**config.mk**
```make
export PLATFORM = asap7
export DESIGN_NAME = ram_loader
export DESIGN_NICKNAME = d
export VERILOG_FILES = /design/src/rtl/ram_loader_pkg.sv /design/src/rtl/ram_loader.sv
export SDC_FILE = /design/constraint.sdc
export NUM_CORES = 1
export LEC_CHECK = 0
export CORE_UTILIZATION = 40
export CORNER = BC
export DETAILED_ROUTE_END_ITERATION = 16
export DONT_BUFFER_PORTS = 1
export GPL_ROUTABILITY_DRIVEN = 0
export HOLD_SLACK_MARGIN = 2.0
export SLEW_MARGIN = 20
export SYNTH_ARGS = -nofsm -noshare
export SYNTH_HDL_FRONTEND = slang
export SYNTH_SLANG_ARGS = --single-unit
export TNS_END_PERCENT = 50
```
**constraint.sdc**
```tcl
# times in ps, capacitances in fF
create_clock -name clk -period 259 [get_ports clk]
set_clock_uncertainty 20 [all_clocks]
set_input_delay 25.9 -clock clk [delete_from_list [all_inputs] [get_ports clk]]
set_output_delay 25.9 -clock clk [all_outputs]
set_load 0.5 [all_outputs]
```
**src/rtl/ram_loader_pkg.sv**
```systemverilog
// rtl/ram_loader_pkg.sv - shared state encoding and command byte defaults for ram_loader
package ram_loader_pkg;

  localparam int ADDR_W_DEFAULT = 12;

  localparam logic [7:0] CMD_A_DEFAULT = 8'h41;
  localparam logic [7:0] CMD_W_DEFAULT = 8'h57;
  localparam logic [7:0] CMD_R_DEFAULT = 8'h52;

  typedef enum logic [3:0] {
    ST_IDLE,
    ST_ADDR_HI,
    ST_ADDR_LO,
    ST_DATA_HI,
    ST_DATA_LO,
    ST_WRITE,
    ST_READ,
    ST_READ_WAIT,
    ST_TX_HI,
    ST_TX_LO
  } state_t;

endpackage

```
**src/rtl/ram_loader.sv**
```systemverilog
// rtl/ram_loader.sv - byte-stream command loader driving a word-wide synchronous RAM
module ram_loader
  import ram_loader_pkg::*;
#(
  parameter int         ADDR_W = ADDR_W_DEFAULT,
  parameter logic [7:0] CMD_A  = CMD_A_DEFAULT,
  parameter logic [7:0] CMD_W  = CMD_W_DEFAULT,
  parameter logic [7:0] CMD_R  = CMD_R_DEFAULT
) (
  input  logic              clk,
  input  logic              reset_b,
  input  logic [7:0]        rx_data,
  input  logic              rx_valid,
  output logic              rx_ready,
  output logic [7:0]        tx_data,
  output logic              tx_valid,
  input  logic              tx_ready,
  output logic [ADDR_W-1:0] ram_address,
  output logic [15:0]       ram_din,
  input  logic [15:0]       ram_dout,
  output logic              ram_rnw,
  output logic              ram_cs_b
);

  state_t      state;
  logic [7:0]  addr_hi;
  logic [15:0] tx_buf;
  logic        rx_fire;

  // Byte intake is open only in the states that are waiting for a command or payload byte.
  always_comb begin
    rx_ready = (state == ST_IDLE)    || (state == ST_ADDR_HI) || (state == ST_ADDR_LO) ||
               (state == ST_DATA_HI) || (state == ST_DATA_LO);
    rx_fire  = rx_ready && rx_valid;
  end

  // Command FSM; RAM strobes and tx outputs are registered, set on the transition into their state.
  always_ff @(posedge clk or negedge reset_b) begin
    if (!reset_b) begin
      state       <= ST_IDLE;
      addr_hi     <= 8'h00;
      ram_address <= '0;
      ram_din     <= 16'h0000;
      tx_buf      <= 16'h0000;
      ram_cs_b    <= 1'b1;
      ram_rnw     <= 1'b1;
      tx_valid    <= 1'b0;
      tx_data     <= 8'h00;
    end else begin
      // Strobes and tx_valid fall back to idle unless the next state asks for them.
      ram_cs_b <= 1'b1;
      ram_rnw  <= 1'b1;
      tx_valid <= 1'b0;
      unique case (state)
        ST_IDLE: begin
          if (rx_fire) begin
            if (rx_data == CMD_A) begin
              state <= ST_ADDR_HI;
            end else if (rx_data == CMD_W) begin
              state <= ST_DATA_HI;
            end else if (rx_data == CMD_R) begin
              state    <= ST_READ;
              ram_cs_b <= 1'b0;
            end
          end
        end
        ST_ADDR_HI: begin
          if (rx_fire) begin
            addr_hi <= rx_data;
            state   <= ST_ADDR_LO;
          end
        end
        ST_ADDR_LO: begin
          if (rx_fire) begin
            // Upper bits of the 16-bit address beyond the RAM depth are dropped.
            ram_address <= ADDR_W'({addr_hi, rx_data});
            state       <= ST_IDLE;
          end
        end
        ST_DATA_HI: begin
          if (rx_fire) begin
            ram_din[15:8] <= rx_data;
            state         <= ST_DATA_LO;
          end
        end
        ST_DATA_LO: begin
          if (rx_fire) begin
            ram_din[7:0] <= rx_data;
            state        <= ST_WRITE;
            ram_cs_b     <= 1'b0;
            ram_rnw      <= 1'b0;
          end
        end
        ST_WRITE: begin
          ram_address <= ram_address + ADDR_W'(1);
          state       <= ST_IDLE;
        end
        ST_READ: begin
          state <= ST_READ_WAIT;
        end
        ST_READ_WAIT: begin
          // RAM output register is valid now, one cycle after the strobe.
          tx_buf      <= ram_dout;
          tx_data     <= ram_dout[15:8];
          tx_valid    <= 1'b1;
          ram_address <= ram_address + ADDR_W'(1);
          state       <= ST_TX_HI;
        end
        ST_TX_HI: begin
          tx_valid <= 1'b1;
          if (tx_ready) begin
            tx_data <= tx_buf[7:0];
            state   <= ST_TX_LO;
          end else begin
            tx_data <= tx_buf[15:8];
          end
        end
        ST_TX_LO: begin
          if (tx_ready) begin
            state <= ST_IDLE;
          end else begin
            tx_valid <= 1'b1;
          end
        end
        default: begin
          state <= ST_IDLE;
        end
      endcase
    end
  end

endmodule

```
**asap7_excerpts/config.mk**
```make
# From asap7/config.mk (excerpt)
# The design's config.mk overrides what is set with ?=.
export DONT_USE_CELLS          = *x1p*_ASAP7* *xp*_ASAP7*
export DONT_USE_CELLS          += SDF* ICG*
export IO_PLACER_H             ?= M4
export IO_PLACER_V             ?= M5
export PLACE_DENSITY ?= 0.60
export MIN_ROUTING_LAYER       ?= M2
export MIN_CLK_ROUTING_LAYER   ?= M4
export MAX_ROUTING_LAYER       ?= M7
```
**asap7_excerpts/tech.lef**
```lef
# From asap7/lef/asap7_tech_1x_201209.lef (excerpt)
LAYER M2
  TYPE ROUTING ;
  DIRECTION HORIZONTAL ;
  WIDTH 0.018 ;
  PITCH 0.045 0.036 ;
END M2
LAYER M3
  TYPE ROUTING ;
  DIRECTION VERTICAL ;
  PITCH 0.036 ;
  WIDTH 0.018 ;
END M3
LAYER M4
  TYPE ROUTING ;
  DIRECTION HORIZONTAL ;
  PITCH 0.048 ;
  WIDTH 0.024 ;
END M4
LAYER M5
  TYPE ROUTING ;
  DIRECTION VERTICAL ;
  PITCH 0.048 ;
  WIDTH 0.024 ;
END M5
LAYER M6
  TYPE ROUTING ;
  DIRECTION HORIZONTAL ;
  PITCH 0.064 ;
  WIDTH 0.032 ;
END M6
LAYER M7
  TYPE ROUTING ;
  DIRECTION VERTICAL ;
  PITCH 0.064 ;
  WIDTH 0.032 ;
  TYPE ROUTING ;
  DIRECTION VERTICAL ;
END M7
# From asap7/lef/asap7sc7p5t_28_R_1x_220121a.lef (excerpt)
SITE asap7sc7p5t
  CLASS CORE ;
  SIZE 0.054 BY 0.270 ;
END asap7sc7p5t
```
**asap7_excerpts/setRC.tcl**
```tcl
# From asap7/setRC.tcl (excerpt)
# Resistance in kohm and capacitance in fF, per um of wire. Final timing uses extracted values instead.
set_layer_rc -layer M2 -resistance 4.62311E-02 -capacitance 1.84542E-01
set_layer_rc -layer M3 -resistance 3.63251E-02 -capacitance 1.53955E-01
set_layer_rc -layer M4 -resistance 2.03083E-02 -capacitance 1.89434E-01
set_layer_rc -layer M5 -resistance 1.93005E-02 -capacitance 1.71593E-01
set_layer_rc -layer M6 -resistance 1.18619E-02 -capacitance 1.76146E-01
set_layer_rc -layer M7 -resistance 1.25311E-02 -capacitance 1.47030E-01
set_wire_rc -signal -resistance 3.23151E-02 -capacitance 1.73323E-01
set_wire_rc -clock -resistance 5.13971E-02 -capacitance 1.44549E-01
```
**asap7_excerpts/cells.lib**
```liberty
/* Excerpt of the cell library that the flow read, with its values unchanged. Cells: for some kinds
   of gate, the type with the most total area after synthesis. It also covers part of the worst
   setup path after layout. Some of that path's arcs have their delay table, with only the index
   points near the path's slews and loads. The other tables are samples, cut to their first index
   points. Units and nominal conditions, the same in each file, are given once. Other cells,
   attributes and tables are omitted. */
/* asap7/lib/NLDM/asap7sc7p5t_AO_RVT_FF_nldm_211120.lib.gz */
library (asap7sc7p5t_AO_RVT_FF_nldm_211120) {
  delay_model : table_lookup;
  capacitive_load_unit (1,ff);
  leakage_power_unit : "1pW";
  time_unit : "1ps";
  voltage_unit : "1V";
  input_threshold_pct_fall : 50;
  input_threshold_pct_rise : 50;
  nom_temperature : 0;
  nom_voltage : 0.77;
  output_threshold_pct_fall : 50;
  output_threshold_pct_rise : 50;
  slew_lower_threshold_pct_fall : 10;
  slew_lower_threshold_pct_rise : 10;
  slew_upper_threshold_pct_fall : 90;
  slew_upper_threshold_pct_rise : 90;
  operating_conditions (PVT_0P77V_0C) {
    process : 1;
    temperature : 0;
    voltage : 0.77;
  }
  cell (AO21x1_ASAP7_75t_R) {
    area : 0.08748;
    leakage_power () {
      value : 82.0151;
    }
    pin (Y) {
      direction : output;
      function : "(A1 * A2) + (B)";
      max_capacitance : 46.08;
    }
    pin (A1) {
      direction : input;
      capacitance : 0.620008;
    }
    pin (A2) {
      direction : input;
      capacitance : 0.634173;
    }
    pin (B) {
      direction : input;
      capacitance : 0.634463;
    }
  }
}
/* asap7/lib/NLDM/asap7sc7p5t_SIMPLE_RVT_FF_nldm_211120.lib.gz */
library (asap7sc7p5t_SIMPLE_RVT_FF_nldm_250407) {
  lu_table_template (delay_template_7x7) {
    variable_1 : input_net_transition;
    variable_2 : total_output_net_capacitance;
  }
  cell (AND4x2_ASAP7_75t_R) {
    area : 0.11664;
    pin (Y) {
      direction : output;
      function : "(A * B * C * D)";
      max_capacitance : 92.16;
      timing () {
        related_pin : "B";
        timing_sense : positive_unate;
        timing_type : combinational;
        cell_fall (delay_template_7x7) {
          index_1 ("5, 10, 20");
          index_2 ("1.44, 2.88");
          values ( \
            "12.6639, 14.7813", \
            "14.3903, 16.5106", \
            "17.5055, 19.64" \
          );
        }
      }
    }
    pin (A) {
      direction : input;
      capacitance : 0.656848;
    }
    pin (B) {
      direction : input;
      capacitance : 0.613642;
    }
    pin (C) {
      direction : input;
      capacitance : 0.611367;
    }
    pin (D) {
      direction : input;
      capacitance : 0.629098;
    }
  }
  cell (NOR2x1_ASAP7_75t_R) {
    area : 0.08748;
    cell_leakage_power : 45.8729;
    leakage_power () {
      value : 45.8729;
    }
    pin (Y) {
      direction : output;
      function : "(!A * !B)";
      max_capacitance : 46.08;
    }
    pin (A) {
      direction : input;
      capacitance : 1.08944;
    }
    pin (B) {
      direction : input;
      capacitance : 1.10419;
    }
  }
  cell (OR3x1_ASAP7_75t_R) {
    area : 0.08748;
    pin (Y) {
      direction : output;
      function : "(A) + (B) + (C)";
      max_capacitance : 46.08;
      timing () {
        related_pin : "C";
        timing_sense : positive_unate;
        timing_type : combinational;
        cell_fall (delay_template_7x7) {
          index_1 ("10, 20, 40, 80");
          index_2 ("1.44, 2.88");
          values ( \
            "23.1986, 27.4568", \
            "24.8895, 29.1497", \
            "27.5249, 31.9081", \
            "31.6153, 36.1276" \
          );
        }
      }
    }
    pin (A) {
      direction : input;
      capacitance : 0.653695;
    }
    pin (B) {
      direction : input;
      capacitance : 0.613187;
    }
    pin (C) {
      direction : input;
      capacitance : 0.646268;
    }
  }
  cell (OR4x2_ASAP7_75t_R) {
    area : 0.11664;
    pin (Y) {
      direction : output;
      function : "(A) + (B) + (C) + (D)";
      max_capacitance : 92.16;
      timing () {
        related_pin : "C";
        timing_sense : positive_unate;
        timing_type : combinational;
        cell_fall (delay_template_7x7) {
          index_1 ("20, 40, 80");
          index_2 ("1.44, 2.88, 5.76");
          values ( \
            "33.772, 37.0467, 42.2917", \
            "37.1491, 40.4303, 45.6838", \
            "42.4906, 45.891, 51.3268" \
          );
        }
      }
    }
    pin (A) {
      direction : input;
      capacitance : 0.656953;
    }
    pin (B) {
      direction : input;
      capacitance : 0.61397;
    }
    pin (C) {
      direction : input;
      capacitance : 0.611683;
    }
    pin (D) {
      direction : input;
      capacitance : 0.629715;
    }
  }
  cell (OR5x1_ASAP7_75t_R) {
    area : 0.11664;
    pin (Y) {
      direction : output;
      function : "(A) + (B) + (C) + (D) + (E)";
      max_capacitance : 46.08;
      timing () {
        related_pin : "C";
        timing_sense : positive_unate;
        timing_type : combinational;
        cell_fall (delay_template_7x7) {
          index_1 ("5, 10, 20, 40");
          index_2 ("0.72, 1.44");
          values ( \
            "29.7342, 32.9143", \
            "30.6795, 33.8577", \
            "32.4741, 35.6496", \
            "35.7405, 38.9704" \
          );
        }
      }
    }
    pin (A) {
      direction : input;
      capacitance : 0.56734;
    }
    pin (B) {
      direction : input;
      capacitance : 0.522478;
    }
    pin (C) {
      direction : input;
      capacitance : 0.520474;
    }
    pin (D) {
      direction : input;
      capacitance : 0.52088;
    }
    pin (E) {
      direction : input;
      capacitance : 0.561649;
    }
  }
  cell (OR5x2_ASAP7_75t_R) {
    area : 0.13122;
    pin (Y) {
      direction : output;
      function : "(A) + (B) + (C) + (D) + (E)";
      max_capacitance : 92.16;
      timing () {
        related_pin : "E";
        timing_sense : positive_unate;
        timing_type : combinational;
        cell_fall (delay_template_7x7) {
          index_1 ("20, 40, 80");
          index_2 ("5.76, 11.52, 23.04");
          values ( \
            "50.3752, 59.6173, 75.1861", \
            "52.8211, 62.0677, 77.6479", \
            "56.4196, 65.7553, 81.4581" \
          );
        }
      }
    }
    pin (A) {
      direction : input;
      capacitance : 0.567263;
    }
    pin (B) {
      direction : input;
      capacitance : 0.522543;
    }
    pin (C) {
      direction : input;
      capacitance : 0.520554;
    }
    pin (D) {
      direction : input;
      capacitance : 0.52043;
    }
    pin (E) {
      direction : input;
      capacitance : 0.562403;
    }
  }
}
/* asap7/lib/NLDM/asap7sc7p5t_SEQ_RVT_FF_nldm_220123.lib */
library (asap7sc7p5t_SEQ_RVT_FF_nldm_220123) {
  lu_table_template (delay_template_7x7) {
    variable_1 : input_net_transition;
    variable_2 : total_output_net_capacitance;
  }
  power_lut_template (passive_power_template_7x1) {
    variable_1 : input_transition_time;
  }
  cell (DFFASRHQNx1_ASAP7_75t_R) {
    area : 0.37908;
    leakage_power () {
      value : 190.671;
    }
    pin (QN) {
      direction : output;
      function : "IQN";
      max_capacitance : 46.08;
      timing () {
        related_pin : "CLK";
        timing_sense : non_unate;
        timing_type : rising_edge;
        cell_fall (delay_template_7x7) {
          index_1 ("10, 20, 40");
          index_2 ("2.88, 5.76, 11.52");
          values ( \
            "48.2945, 57.9249, 73.4601", \
            "51.0991, 60.73, 76.2625", \
            "55.2367, 64.8754, 80.4174" \
          );
        }
      }
    }
    pin (CLK) {
      direction : input;
      capacitance : 0.503152;
      internal_power () {
        when : "(!D * !RESETN * !SETN * !QN)";
        rise_power (passive_power_template_7x1) {
          index_1 ("5, 10, 20");
          values ( \
            "0.3345, 0.32966, 0.324972" \
          );
        }
      }
    }
    pin (D) {
      direction : input;
      capacitance : 0.623429;
    }
    pin (RESETN) {
      direction : input;
      capacitance : 0.802909;
    }
    pin (SETN) {
      direction : input;
      capacitance : 1.16446;
    }
    ff (IQN,IQNN) {
      clear : "!SETN";
      clocked_on : "CLK";
      next_state : "!D";
      preset : "!RESETN";
    }
  }
}
```
## Word level (Yosys, flattened, before mapping)

Index checks and enable logic that the tools add are counted.

| storage, ports and cells | value |
|---|---|
| input bits | 28 |
| register bits after elaboration | 63 |
| word-level logic and storage cells | 70 |
| output and inout bits | 40 |

| cells by class | value |
|---|---|
| reduce and logical (&&, ||, !) cells | 15 |
| equal/unequal tests | 20 |
| muxes and demuxes | 24 |
| add/sub/neg operators | 1 |

Operators by type and width:

| kind | number |
|---|---|
| $mux W4 | 10 |
| $pmux W4 S9 | 1 |
| $eq A8 B7 Y1 const B | 3 |
| $pmux W12 S2 | 1 |
| $eq A4 B3 Y1 const B | 4 |
| $pmux W8 S2 | 1 |
| $ne A2 B2 Y1 const B | 7 |
| $add A12 B1 Y12 const B | 1 |
| $mux W12 | 1 |
| $eq A4 B2 Y1 const B | 2 |
| $eq A4 B4 Y1 const B | 2 |
| $mux W8 | 1 |
| $reduce_and A2 Y1 | 4 |
| $reduce_and A8 Y1 | 1 |
| $mux W1 | 7 |
| $eq A4 B1 Y1 const B | 1 |
| $logic_not A4 Y1 | 1 |
| $logic_or A1 B1 Y1 | 4 |
| $ne A4 B1 Y1 const B | 1 |
| $pmux W1 S2 | 2 |
| $reduce_bool A2 Y1 | 2 |
| $reduce_or A2 Y1 | 2 |
| $logic_and A1 B1 Y1 | 1 |

## Logic depth before layout (Yosys ltp)

| logic depth | value |
|---|---|
| depth in word-level cells | 8 |
| mapped depth | 7 |
| gate-level depth less buffers | 5 |

## Worst setup path after synthesis

OpenSTA, ideal clock, no wires.

| path | value |
|---|---|
| path kind | register to register |
| from | register ram_address[0] |
| to | register ram_address[11] |
| arrival time | 211.3 ps |
| library setup time | 4.9 ps |
| clock period less this slack | 236.2 ps |
| setup slack | 22.8 ps |
| cell stages (with the launch flop) | 6 |
| cells stage by stage | DFFASRHQNx1 -> OR4x2 -> OR5x2 -> OR3x1 -> OR5x1 -> AND4x2 |

| between the ends | value |
|---|---|
| word-level cells in the longest chain between the ends | 2 |

RTL lines:

| element | RTL line | text |
|---|---|---|
| start: declaration | ram_loader.sv:18 | `output logic [ADDR_W-1:0] ram_address,` |
| start signal: assignment | ram_loader.sv:76 | `ram_address <= ADDR_W'({addr_hi, rx_data});` |
| start signal: assignment | ram_loader.sv:95 | `ram_address <= ram_address + ADDR_W'(1);` |
| start signal: assignment | ram_loader.sv:106 | `ram_address <= ram_address + ADDR_W'(1);` |
| $add A12 B1 Y12 | ram_loader.sv:95, ram_loader.sv:106 |  |
| $pmux W12 S2 | ram_loader.sv:54 | `unique case (state)` |

No other way between the ends.
A chain may end at the register's enable or synchronous reset.

## Worst setup path after layout

| path | value |
|---|---|
| from | register ram_address[2] |
| to | register ram_address[11] |

Same word-level chain as after synthesis.

## The excerpt's cells in the synthesized netlist

Instances and area:

| library cell | number | area (µm²) |
|---|---|---|
| DFFASRHQNx1 | 63 | 23.882 |
| AO21x1 | 52 | 4.549 |
| NOR2x1 | 37 | 3.237 |
| OR3x1 | 9 | 0.787 |
| OR5x1 | 3 | 0.350 |
| AND4x2 | 2 | 0.233 |
| OR5x2 | 1 | 0.131 |
| OR4x2 | 1 | 0.117 |
| other types (24) | 183 | 15.513 |
| total | 351 | 48.799 |

## Worst setup path after layout, arc by arc

Extracted parasitics: loads include the wires, and delays are computed at the effective capacitance, not at the whole load.

| launch | value |
|---|---|
| path kind | register to register |
| launch clock arrival | 45.1 ps |

Arc by arc:

| library cell | arc | edge in and out | wire delay to the input (ps) | slew at the input (ps) | fanout | load (fF) | arc delay (ps) |
|---|---|---|---|---|---|---|---|
| DFFASRHQNx1 | CLK to QN | rise to fall | 0.0 | 15.7 | 4 | 3.23 | 50.9 |
| OR4x2 | C to Y | fall to fall | 0.3 | 29.2 | 4 | 4.38 | 41.2 |
| OR5x2 | E to Y | fall to fall | 0.3 | 20.8 | 6 | 5.80 | 50.0 |
| OR3x1 | C to Y | fall to fall | 1.2 | 27.0 | 3 | 2.52 | 28.9 |
| OR5x1 | C to Y | fall to fall | 0.2 | 18.3 | 1 | 0.79 | 32.5 |
| AND4x2 | B to Y | fall to fall | 0.1 | 11.9 | 1 | 0.77 | 14.0 |

| end of the path | value |
|---|---|
| arrival time | 264.7 ps |
| required time | 280.6 ps |
| setup slack | 15.9 ps |

==> reports/metrics.csv <==
metric,value,unit
largest net degree at the start of global routing,64,
layout cell share with drive strength beyond 1,0.3590,
worst-margin pin slew,247.3,ps
worst slack at placement,21.41,ps
H-tree depth,3,
setup tns final,0,ps
violated checks,hold timing,
yosys warns,1,
max-cap check violation count,0,
Startpoint Class,flop,
wire length per cell,1.813,µm
Max Slew Vio Count,0,
Die Area,170.2,µm²
"slowest stage delay, CP",51,ps
total gr overflow,0,
diode count,0,
Longest Clk Path Bufs,2,
Worst path top cell family by delay,simple AND/OR/NAND/NOR gates,
synthesized area per cell,0.1390,µm²
Setup CP Type,flop to flop,
Site Rows,40,
overall power,2005,µW
Crit. End Element,flop,
Arrival @ worst endpoint,265,ps
DRT Wirelength,1135,µm
"commonest non-fill, non-tap cells in the layout","127 x BUFx2, 63 x DFFASRHQNx1, 63 x TIEHIx1, 61 x INVx1, 52 x AO21x1",
CP Max Fanout,6,
outcome,finished with violations,
library cells used by synthesis,32,
Finished Layout Cells,626,
Pre-antenna DRT Iters,4,
Peak VDD IR,0.01128,V
Final nets,569,
post-synthesis cell count,351,
crit path time final,243.1,ps
Worst path depth,5,
Layout area overhead,31.88,%
"most common cell after layout, fill and taps aside",BUFx2,
Leakage,0.03037,µW
Die Width,13.05,µm
number of global-route vias before repair,3471,
crit path cell chain,"OR4x2, OR5x2, OR3x1, OR5x1, AND4x2",
CTS tree,built,
HPWL after detailed placement,701.7,µm
first-pass GRT wire length,1703,µm
Tcrit/Tclk final,0.9387,
Netlist Area Pre-Place,48.80,µm²
RSZ-0062 raised after global routing,false,
port bufs,0,
placed cell count,483,
"flops & latches, synth",63,
# setup viols final,0,
Antenna Nets Post-Route,0,
CTS Buf Count,9,
cell area after placement,53.11,µm²
Num Clock Sinks,63,
IO Pins,68,
WP buf/inv,0,
worst-skew pair later-pin latency,46,ps
via count,3935,
WP data required,281,ps
crit path max-delay cell type,DFFASRHQNx1,
design area,64.36,µm²
Fmax,4113,MHz
clk root buf,BUFx4,
initial DRC count,118,
R2R cell count,5,
# DRC,0,
Core ar.,119.0,µm²
hold crit path type,input pin to async pin,
chip height,13.05,µm
max_slew headroom,0.2272,
register area share after synthesis,0.4894,
pwr dens,31160,mW/mm²
Final WS setup,15.88,ps
starting density of the core,0.4102,
"Reg clk slew, reported paths",16,ps
final hold vios,1,
GRT Util Overall,0.07999,
post-DR vias/cell,6.286,
tightest hold margin,-0.1887,ps
## cell usage after synthesis
cell,count,area [µm²]
AO32x1,3,0.3499
TIEHIx1,1,0.04374
BUFx6f,1,0.1458
AO221x1,9,1.312
AO22x1,3,0.3937
OAI22x1,3,0.4374
NOR2x1,37,3.237
OAI21x1,4,0.4666
DFFASRHQNx1,63,23.88
OR5x1,3,0.3499
NAND2x1,15,1.312
INVx1,61,2.668
OR4x2,1,0.1166
AOI22x1,4,0.5832
AND4x2,2,0.2333
AO21x1,52,4.549
BUFx2,16,1.166
AND5x1,2,0.2333
BUFx4f,3,0.3499
AO31x2,1,0.2333
AND3x1,6,0.5249
AND4x1,5,0.5103
AND2x2,14,1.225
OR4x1,2,0.2041
XOR2x2,1,0.1604
AOI21x1,6,0.6998
OA21x2,9,0.9185
AO33x2,1,0.1458
OR5x2,1,0.1312
OR3x1,9,0.7873
OR2x2,3,0.2624
OA211x2,10,1.166
## logic make-up (layout without fill, tap and decap cells)
group                  count (synthesis)  after routing  synth area share
flip-flops                            63             63            0.4894
XOR/XNOR                               1              1          0.003287
buffers and inverters                 81            214           0.08874
AND/OR/NAND/NOR                      100            100            0.1870
other                                  1             63         0.0008963
AO/OA/AOI/OAI                        105            105            0.2307
## report_power, final
group | switching (µW) | total [µW] | leakage [µW] | internal [µW]
clock network | 134 | 303 | 0.00151 | 169
registers | 124 | 721 | 0.00718 | 597
logic | 469 | 981 | 0.0217 | 512
## flip-flops by register name, summed over array words and instances (netlist names), 4 cells and up
register,count
tx_buf,16
ram_address,12
state,4
ram_din,16
addr_hi,4
tx_data,8
## through the flow
step                      hold WS [ps]    util
after CTS                       -19.87  0.5241
final                          -0.1887  0.5409
after detailed placement        -2.600  0.4464
after global placement          -3.031  0.4464
after global routing             2.249  0.5409
after floorplan                 -19.89       -
## worst paths after layout
kind,start,end,slack [ps]
worst min-delay path,reset_b,ram_address[8],-0.2
max in group asynchronous,reset_b,ram_cs_b,120
worst min register to register,ram_address[7],ram_address[7],21
worst max-delay path,ram_address[2],ram_address[11],16
min in group clk,rx_valid,state[0],3
worst max register to register,ram_address[2],ram_address[11],16
## routing by layer
metal,wire (µm),GRT usage
M3,541,0.1533
M7,0,0
M4,128,0.03071
M6,0,0
M5,37,0.02164
M2,428,0.1885
## layout make-up
| cell class | instances | area [µm²] |
|---|---|---|
| Timing Repair Buffer | 137 | 10.29 |
| Clock inverter | 1 | 0.1021 |
| Multi-Input combinational cell | 206 | 20.54 |
| Inverter | 61 | 2.668 |
| Sequential cell | 63 | 23.88 |
| Clock buffer | 15 | 1.779 |
| Fill cell | 618 | 54.62 |
| Tap cell | 80 | 2.333 |
| Tie cell | 63 | 2.756 |
## what timing repair did
item / in CTS / in global routing
hold buffers: 101 / 23
endpoints found under the setup margin: 0 / 1
resized for setup: 0 / 0
endpoints found under the hold margin: 122 / 23
setup buffers: 0 / 3
Power figures use the tool's default switching activity.
